$ cat src/rtl/fft_stream_adapter.sv
// -----------------------------------------------------------------------------
// fft_stream_adapter
//
// Purpose:
//   Streaming wrapper around a parallel N-point FFT core. Serial complex input
//   samples are gathered into one flat frame and handed to the core with a
//   one-cycle start pulse. The adapter then waits for the core's done pulse,
//   captures the parallel result and streams it out one bin per beat with a
//   last marker. A frame whose core result never arrives within
//   TIMEOUT_CYCLES is dropped and flagged with a sticky timeout bit.
//
// Configuration macro:
//   FFT_ADAPT_BITREV_EN - when defined, bins are emitted in bit-reversed index
//                         order and o_m_index reports the true bin index.
//                         When undefined, bins are emitted in natural order.
//
// Ports:
//   i_clk, i_rst                 clock, synchronous active-high reset
//   i_s_valid/o_s_ready          input sample handshake (ready only in FILL)
//   i_s_re, i_s_im               input sample components
//   o_fft_re, o_fft_im           flat frame to core, element k at [k*W +: W]
//   o_fft_start                  one-cycle pulse, frame valid for the core
//   i_fft_re, i_fft_im           flat result from core, same packing
//   i_fft_done                   core done pulse (honoured only in WAIT)
//   o_m_valid/i_m_ready          output bin handshake
//   o_m_re, o_m_im, o_m_index    output bin data and its bin index
//   o_m_last                     high with the final bin of a frame
//   o_timeout                    sticky: some frame was abandoned
//   o_frame_cnt                  frames fully drained, wraps at 16 bits
// -----------------------------------------------------------------------------
module fft_stream_adapter #(
  parameter int WORD_SIZE      = 16,
  parameter int FRACTION       = 8,
  parameter int N_POINTS       = 16,
  parameter int LOG2N          = 4,
  parameter int TIMEOUT_CYCLES = 64
) (
  input  logic                          i_clk,
  input  logic                          i_rst,
  input  logic                          i_s_valid,
  output logic                          o_s_ready,
  input  logic [WORD_SIZE-1:0]          i_s_re,
  input  logic [WORD_SIZE-1:0]          i_s_im,
  output logic [N_POINTS*WORD_SIZE-1:0] o_fft_re,
  output logic [N_POINTS*WORD_SIZE-1:0] o_fft_im,
  output logic                          o_fft_start,
  input  logic [N_POINTS*WORD_SIZE-1:0] i_fft_re,
  input  logic [N_POINTS*WORD_SIZE-1:0] i_fft_im,
  input  logic                          i_fft_done,
  output logic                          o_m_valid,
  input  logic                          i_m_ready,
  output logic [WORD_SIZE-1:0]          o_m_re,
  output logic [WORD_SIZE-1:0]          o_m_im,
  output logic [LOG2N-1:0]              o_m_index,
  output logic                          o_m_last,
  output logic                          o_timeout,
  output logic [15:0]                   o_frame_cnt
);

  localparam logic [1:0] S_FILL  = 2'd0;
  localparam logic [1:0] S_START = 2'd1;
  localparam logic [1:0] S_WAIT  = 2'd2;
  localparam logic [1:0] S_DRAIN = 2'd3;

  localparam int FRAME_W = N_POINTS * WORD_SIZE;
  localparam logic [LOG2N-1:0] IDX_LAST = LOG2N'(N_POINTS - 1);
  localparam int TIMER_W = $clog2(TIMEOUT_CYCLES + 1);
  localparam logic [TIMER_W-1:0] TIMER_LAST = TIMER_W'(TIMEOUT_CYCLES - 1);

  // Parameter sanity: FRACTION only documents the Q format, so it merely has
  // to fit in a word; the index width must describe the frame length exactly.
  if (FRACTION >= WORD_SIZE) begin : g_bad_fraction
    $error("fft_stream_adapter: FRACTION must be smaller than WORD_SIZE");
  end
  if (N_POINTS != (1 << LOG2N)) begin : g_bad_log2n
    $error("fft_stream_adapter: N_POINTS must equal 2**LOG2N");
  end
  if (TIMEOUT_CYCLES < 2) begin : g_bad_timeout
    $error("fft_stream_adapter: TIMEOUT_CYCLES must be at least 2");
  end

  logic [1:0]           r_state;
  logic [LOG2N-1:0]     r_wr_idx;
  logic [LOG2N-1:0]     r_rd_idx;
  logic [TIMER_W-1:0]   r_timer;
  logic [FRAME_W-1:0]   r_fft_re;
  logic [FRAME_W-1:0]   r_fft_im;
  logic [FRAME_W-1:0]   r_cap_re;
  logic [FRAME_W-1:0]   r_cap_im;
  logic                 r_timeout;
  logic [15:0]          r_frame_cnt;
  logic [LOG2N-1:0]     w_rd_order;

`ifdef FFT_ADAPT_BITREV_EN
  function automatic logic [LOG2N-1:0] f_bitrev(input logic [LOG2N-1:0] v);
    logic [LOG2N-1:0] r;
    for (int b = 0; b < LOG2N; b++) begin
      r[b] = v[LOG2N-1-b];
    end
    return r;
  endfunction

  assign w_rd_order = f_bitrev(r_rd_idx);
`else
  assign w_rd_order = r_rd_idx;
`endif

  always_ff @(posedge i_clk) begin
    if (i_rst) begin
      r_state     <= S_FILL;
      r_wr_idx    <= '0;
      r_rd_idx    <= '0;
      r_timer     <= '0;
      r_fft_re    <= '0;
      r_fft_im    <= '0;
      r_cap_re    <= '0;
      r_cap_im    <= '0;
      r_timeout   <= 1'b0;
      r_frame_cnt <= '0;
    end else begin
      case (r_state)
        S_FILL: begin
          if (i_s_valid) begin
            r_fft_re[r_wr_idx*WORD_SIZE +: WORD_SIZE] <= i_s_re;
            r_fft_im[r_wr_idx*WORD_SIZE +: WORD_SIZE] <= i_s_im;
            if (r_wr_idx == IDX_LAST) begin
              r_wr_idx <= '0;
              r_state  <= S_START;
            end else begin
              r_wr_idx <= r_wr_idx + 1'b1;
            end
          end
        end
        S_START: begin
          // Done is deliberately not looked at here: the core cannot have
          // finished a frame it has only just been told about.
          r_timer <= '0;
          r_state <= S_WAIT;
        end
        S_WAIT: begin
          // A done arriving on the last permitted cycle still wins over the
          // timeout.
          if (i_fft_done) begin
            r_cap_re <= i_fft_re;
            r_cap_im <= i_fft_im;
            r_state  <= S_DRAIN;
          end else if (r_timer == TIMER_LAST) begin
            r_timeout <= 1'b1;
            r_state   <= S_FILL;
          end else begin
            r_timer <= r_timer + 1'b1;
          end
        end
        S_DRAIN: begin
          if (i_m_ready) begin
            if (r_rd_idx == IDX_LAST) begin
              r_rd_idx    <= '0;
              r_frame_cnt <= r_frame_cnt + 16'd1;
              r_state     <= S_FILL;
            end else begin
              r_rd_idx <= r_rd_idx + 1'b1;
            end
          end
        end
        default: r_state <= S_FILL;
      endcase
    end
  end

  assign o_s_ready   = (r_state == S_FILL);
  assign o_fft_start = (r_state == S_START);
  assign o_fft_re    = r_fft_re;
  assign o_fft_im    = r_fft_im;
  assign o_m_valid   = (r_state == S_DRAIN);
  assign o_m_re      = r_cap_re[w_rd_order*WORD_SIZE +: WORD_SIZE];
  assign o_m_im      = r_cap_im[w_rd_order*WORD_SIZE +: WORD_SIZE];
  assign o_m_index   = w_rd_order;
  assign o_m_last    = (r_state == S_DRAIN) && (r_rd_idx == IDX_LAST);
  assign o_timeout   = r_timeout;
  assign o_frame_cnt = r_frame_cnt;

endmodule

$ cat config.mk
export PLATFORM = ihp-sg13g2
export DESIGN_NAME = fft_stream_adapter
export DESIGN_NICKNAME = d
export VERILOG_FILES = /design/src/rtl/fft_stream_adapter.sv
export SDC_FILE = /design/constraint.sdc
export NUM_CORES = 2
export LEC_CHECK = 0
export BUFFER_PORTS_ARGS = -buffer_cell sg13g2_buf_4
export CAP_MARGIN = 15
export CELL_PAD_IN_SITES_DETAIL_PLACEMENT = 1
export CELL_PAD_IN_SITES_GLOBAL_PLACEMENT = 1
export CORE_MARGIN = 20
export CORE_UTILIZATION = 45
export DETAILED_ROUTE_END_ITERATION = 12
export PLACE_DENSITY_LB_ADDON = 0.08
export SLEW_MARGIN = 40
export SYNTH_ARGS = -nofsm -noshare
export SYNTH_HDL_FRONTEND = slang
export SYNTH_SLANG_ARGS = --single-unit
$ cat constraint.sdc
create_clock -name i_clk -period 1.4 [get_ports i_clk]
set_clock_uncertainty 0.1 [all_clocks]
set_input_delay 0.14 -clock i_clk [delete_from_list [all_inputs] [get_ports i_clk]]
set_output_delay 0.14 -clock i_clk [all_outputs]
set_load 0.005 [all_outputs]
# Word-level counts from Yosys, hierarchy flattened
# Index checks and enable logic that the tools add are counted.
dict set report word_totals {
  in_bits 549
  regBits 1058
  output_inout_bits 569
  wordCells 58
}
dict set report op_classes {
  n_shift 5
  n_mux 14
  bitwise 1
  n_reduce_logical 10
  add_sub_neg 5
  n_eq_ne 13
}
# cell n
set ops {}
lappend ops {{256-bit bitwise mux} 2}
lappend ops {{16-bit by 34-bit variable part select with 256-bit output} 2}
lappend ops {{256-bit by 9-bit variable part select with 16-bit output} 2}
lappend ops {{16-bit by 34-bit variable shift with 256-bit output (first input constant)} 1}
lappend ops {{8-bit negator with 34-bit output} 1}
lappend ops {{16-bit by 1-bit adder with 16-bit output (second input constant)} 1}
lappend ops {{7-bit 2-to-1 mux} 2}
lappend ops {{7-bit case mux with 2 select lines} 1}
lappend ops {{2-bit 2-to-1 mux} 6}
lappend ops {{3-bit AND reduction} 3}
lappend ops {{4-bit by 1-bit adder with 4-bit output (second input constant)} 2}
lappend ops {{4-bit equality test (second input constant)} 2}
lappend ops {{4-bit 2-to-1 mux} 2}
lappend ops {{2-bit case mux with 4 select lines} 1}
lappend ops {{7-bit by 1-bit adder with 7-bit output (second input constant)} 1}
lappend ops {{7-bit by 6-bit equality test with 1-bit output (second input constant)} 1}
lappend ops {{2-bit by 1-bit != test with 1-bit output (second input constant)} 3}
lappend ops {{2-bit != test (second input constant)} 3}
lappend ops {{2-bit AND reduction} 3}
lappend ops {{5-bit AND reduction} 1}
lappend ops {{2-bit equality test (second input constant)} 2}
lappend ops {{3-bit != test (second input constant)} 1}
lappend ops {{2-bit by 1-bit equality test with 1-bit output (second input constant)} 1}
lappend ops {{2-bit logical NOT} 1}
lappend ops {{3 further kinds} 3}

# Longest topological paths before layout
dict set report logic_depth {
  depth_word 4
  ltp_mapped 9
  depth_no_buf 4
}

# Worst setup path before layout
# No wires, ideal clock.
dict set report synth_path {
  path_type {register to register}
  start {register r_rd_idx[2], in the netlist o_m_index[2]}
  end {register r_frame_cnt[12], in the netlist o_frame_cnt[12]}
  path_buffers 4
  t_required_ns 1.174
  path_stages_with_launch 9
  period_less_slack_ns 1.318
  setup_slack_ns 0.082
  setup_ns 0.126
  arrival_ns 1.092
  cell_sequence {dfrbpq_1 buf_16 and4_1 buf_8 nand4_1 buf_4 buf_16 or4_1 a21oi_2}
}
dict set report synth_between {
  elab_chain_len 2
}
# element line_no
set synth_rtl {}
lappend synth_rtl {{from (decl)} 84} ;# logic [LOG2N-1:0] r_rd_idx;
lappend synth_rtl {{from (signal assigned)} 161} ;# r_rd_idx <= r_rd_idx + 1'b1;
lappend synth_rtl {{4-bit equality test} 156} ;# if (r_rd_idx == IDX_LAST) begin
lappend synth_rtl {{3-bit AND reduction (no source line)} -}
lappend synth_rtl {{to (signal assigned)} 158} ;# r_frame_cnt <= r_frame_cnt + 16'd1;
lappend synth_rtl {{to (decl)} 91} ;# logic [15:0] r_frame_cnt;
# Every way passes these cells.
# A chain may end at the register's enable or synchronous reset.

# Worst setup path after layout
dict set report layout_path {
  start {register r_rd_idx[0], in the netlist o_m_index[0]}
  end {output o_m_im[7]}
}
dict set report layout_between {
  elab_chain_len 1
}
# element line_no
set layout_rtl {}
lappend layout_rtl {{256-bit by 9-bit variable part select with 16-bit output} 176} ;# assign o_m_im = r_cap_im[w_rd_order*WORD_SIZE +: WORD_SIZE];
lappend layout_rtl {{to (decl)} 53} ;# output logic [WORD_SIZE-1:0] o_m_im,
# Every way passes these cells.

==> flow_summary.toml <==
[logic_synthesis]
synth_comb_area_leader = "simple AND/OR/NAND/NOR gates"
ys_types = 39
ys_warn_count = 1
synth-seq-area-share = 0.5566
yosys.area_share.simple = 0.1866
postSynthAreaPerCell_um2 = 18.19
netlist_area_um2 = 93130
synth_compound_area_frac = 0.1102
synth_flop_cell = "dfrbpq_1"
muxShareOfSynthArea = 0.05334
ys_ff_latch = 1058
synth_cells = 5119
synthXorXnorAreaFrac = 0.002338

[power]
ir_drop_mv = 21.98
power_leakage_uw = 4.244
p_per_area_nw_per_um2 = 530.7

[floorplan]
rows = 119
initial_utilization = 0.4555
tapCellCount = 0
fp.dieH_um = 494.9
pin_count = 1118
dieArea_um2 = 244900
dieWidth_um = 494.9
core-area_um2 = 204500

[clock_tree]
root_buffer = "buf_16"
clkTransAtPathRegs_ns = 0.03
htreeDepth = 5
clock_sinks = 1058
clockBufferDepth = 4
insertion_delay_ns = 0.42
cts_tree = "built"
cts_buffers = 182

[worst_hold_path]
min_from = "i_fft_im[188]"
min_to = "r_cap_im[188]"
min_path_type = "primary input to flip-flop"
holdPathStages = 4

[placement]
io_buffer_count = 1117
placedCellCount = 7645
hpwl_um = 243500
place_congestion = 0.5949
placed_area_um2 = 118900
post-place-ws_ns = -0.2706

[route]
avgViaCountPerCell = 6.351
post-route-drc-count = 0
routed_wl_um = 375400
routedWlPerCell_um = 44.09
drtAntennaViolNets = 0
num_vias = 54079
drt_iter0_markers = 4907
dr.pass1.iters = 5

[setup_path]
endpoint_kind = "output port"
criticalPathCategory = "flip-flop to output port"
cp-start-kind = "flip-flop"
cp_max_fo = 7
reg2reg_to = "o_fft_im[19]"
rr_worst_depth = 8
worstPathArrival_ns = 1.70
cp.required_ns = 1.16
r2r_slack_ns = -0.11
r2r_start = "r_state[1]"

[global_routing]
grt_pass1_wl_um = 480400
antenna_found_initial = 4
grt_pass1_vias = 52176
grt.total_usage = 0.1761
grt_max_degree = 17
grt_overflow = 0

[timing]
setup_viol = 263
drv_slew = 0
relSlewSlack = 0.8606
worst_slew_pin_slew_ns = 0.3494
fin_crit_sh = 1.382
rsz0062_at_grt = "true"
finalWorstSetupSlack_ns = -0.5351
drv_fanout = 1
finalSetupTns_ns = -22.08
period_needed_ns = 1.935
max_freq_mhz = 516.8
finalHoldViolations = 0

[layout]
design_area_um2 = 142400
nNetsFinal = 9058
drive_gt1_frac = 0.2624
syn_to_final_growth_pct = 52.88
final_cell_count_no_fill = 8515

[run_status]
failed_checks = "max-fanout violations, negative setup slack"
status = "complete, but fails checks"

[flow_run]
drv_cap = 0
==> logic make-up (layout without fill, tap and decap cells) <==
family,count (synthesis),count (layout)
multiplexers,133,133
buffers and inverters,566,2903
other,1,1060
flip-flops,1058,1058
AO/OA/AOI/OAI,1114,1114
XOR/XNOR,15,15
AND/OR/NAND/NOR,2232,2232
==> area by class of cell <==
cell class | count | area (um^2)
diodes | 2 | 10.89
repair buffers | 2705 | 40020
clock buffers | 188 | 8528
multi-input cells | 3494 | 34240
inverters | 10 | 59.88
flip-flops and latches | 1058 | 51840
fillers | 12056 | 62090
tie cells | 1058 | 7679
==> synthesized netlist by cell type (5+ instances only) <==
cell type / count / area share
nand3_1: 206 / 0.020
nor3_1: 8 / 0.00078
nor4_2: 6 / 0.0014
nand2_1: 1826 / 0.14
and3_1: 5 / 0.00068
mux2_1: 5 / 0.00097
inv_1: 10 / 0.00058
a21oi_1: 1014 / 0.099
and2_1: 17 / 0.0017
buf_16: 21 / 0.010
nor2b_1: 8 / 0.00078
nor2_1: 29 / 0.0023
buf_1: 175 / 0.014
nand2b_1: 5 / 0.00049
a21oi_2: 5 / 0.00078
nor4_1: 6 / 0.00070
buf_2: 75 / 0.0073
nand4_1: 29 / 0.0034
buf_4: 134 / 0.021
or3_1: 8 / 0.0011
xor2_1: 8 / 0.0012
o21ai_1: 28 / 0.0027
xnor2_1: 7 / 0.0011
nor3_2: 6 / 0.0011
mux4_1: 128 / 0.052
dfrbpq_1: 1058 / 0.56
buf_8: 151 / 0.038
nand3b_1: 57 / 0.0078
a22oi_1: 65 / 0.0076
==> through the flow <==
step	utilization	hold WS [ns]	power, uW
2_1_floorplan	-	0.1420	42620
3_3_place_gp	0.5813	0.1805	44250
3_5_place_dp	0.5817	0.1857	44300
4_1_cts	0.6717	0.05955	74330
5_1_grt	0.6963	0.07292	76660
6_report	0.6963	0.1839	75560
==> state kept, by name, indices dropped and copies added (netlist names) <==
signal       flops
o_fft_im       256
o_fft_re       256
o_frame_cnt     16
o_m_index        4
o_timeout        1
r_cap_im       256
r_cap_re       256
r_state          2
r_timer          7
r_wr_idx         4
==> worst max-delay path: stages, from the launching register on <==
cell      delay [ns]
dfrbpq_2        0.22
buf_8           0.13
buf_16          0.09
buf_8           0.08
mux4_1          0.24
a22oi_1         0.17
buf_4           0.17
nand2_2         0.08
buf_4           0.10
==> power breakdown <==
part           internal, uW  switching (uW)
Combinational          2230            2160
Clock                 19600           10400
Sequential            41100            81.0
==> metal layers <==
| layer | part of all wire | routed length [um] | GRT usage |
|---|---|---|---|
| Metal2 | 0.51 | 193200 | 0.4493 |
| Metal3 | 0.39 | 146100 | 0.2512 |
| Metal4 | 0.094 | 35310 | 0.02534 |
| Metal5 | 0.0022 | 828 | 0 |
==> cells in the final DEF (no fill, tap or decap), types with 8 or more instances in the layout <==
master / netlist / routed
a21oi_1: 1014 / 884
a21oi_2: 5 / 135
a22oi_1: 65 / 65
and2_1: 17 / 11
buf_1: 175 / 463
buf_16: 21 / 254
buf_2: 75 / 190
buf_4: 134 / 1204
buf_8: 151 / 234
dfrbpq_1: 1058 / 1050
dfrbpq_2: 0 / 8
dlygate4sd3_1: 0 / 548
inv_1: 10 / 9
mux4_1: 128 / 128
nand2_1: 1826 / 1663
nand2_2: 1 / 164
nand3_1: 206 / 206
nand3b_1: 57 / 57
nand4_1: 29 / 29
nor2_1: 29 / 26
nor2b_2: 2 / 9
nor3_2: 6 / 9
nor4_2: 6 / 9
o21ai_1: 28 / 28
or3_1: 8 / 8
tiehi: 1 / 1058
xor2_1: 8 / 8
==> worst max-delay path by stage <==
stage | to | depth (start not counted) | slack, ns | start
2_1_floorplan | o_frame_cnt[12] | 8 | 0.08 | o_m_index[2]
3_3_place_gp | o_m_re[8] | 8 | -0.21 | o_m_index[0]
3_5_place_dp | o_fft_im[158] | 9 | -0.27 | r_wr_idx[2]
4_1_cts | o_m_re[6] | 8 | -0.55 | o_m_index[0]
5_1_grt | o_m_im[7] | 8 | -0.68 | o_m_index[0]
6_report | o_m_im[7] | 8 | -0.54 | o_m_index[0]
==> what timing repair did <==
action | 4_1_cts | 5_1_grt
endpoints found under the hold margin | 988 | 0
pin swaps | 63 | 179
endpoints found under the setup margin | 451 | 701
gates resized for setup | 104 | 636
setup buffers | 31 | 107
hold buffers | 548 | 0
cloned | 0 | 0
(Power assumes the default switching activity.)
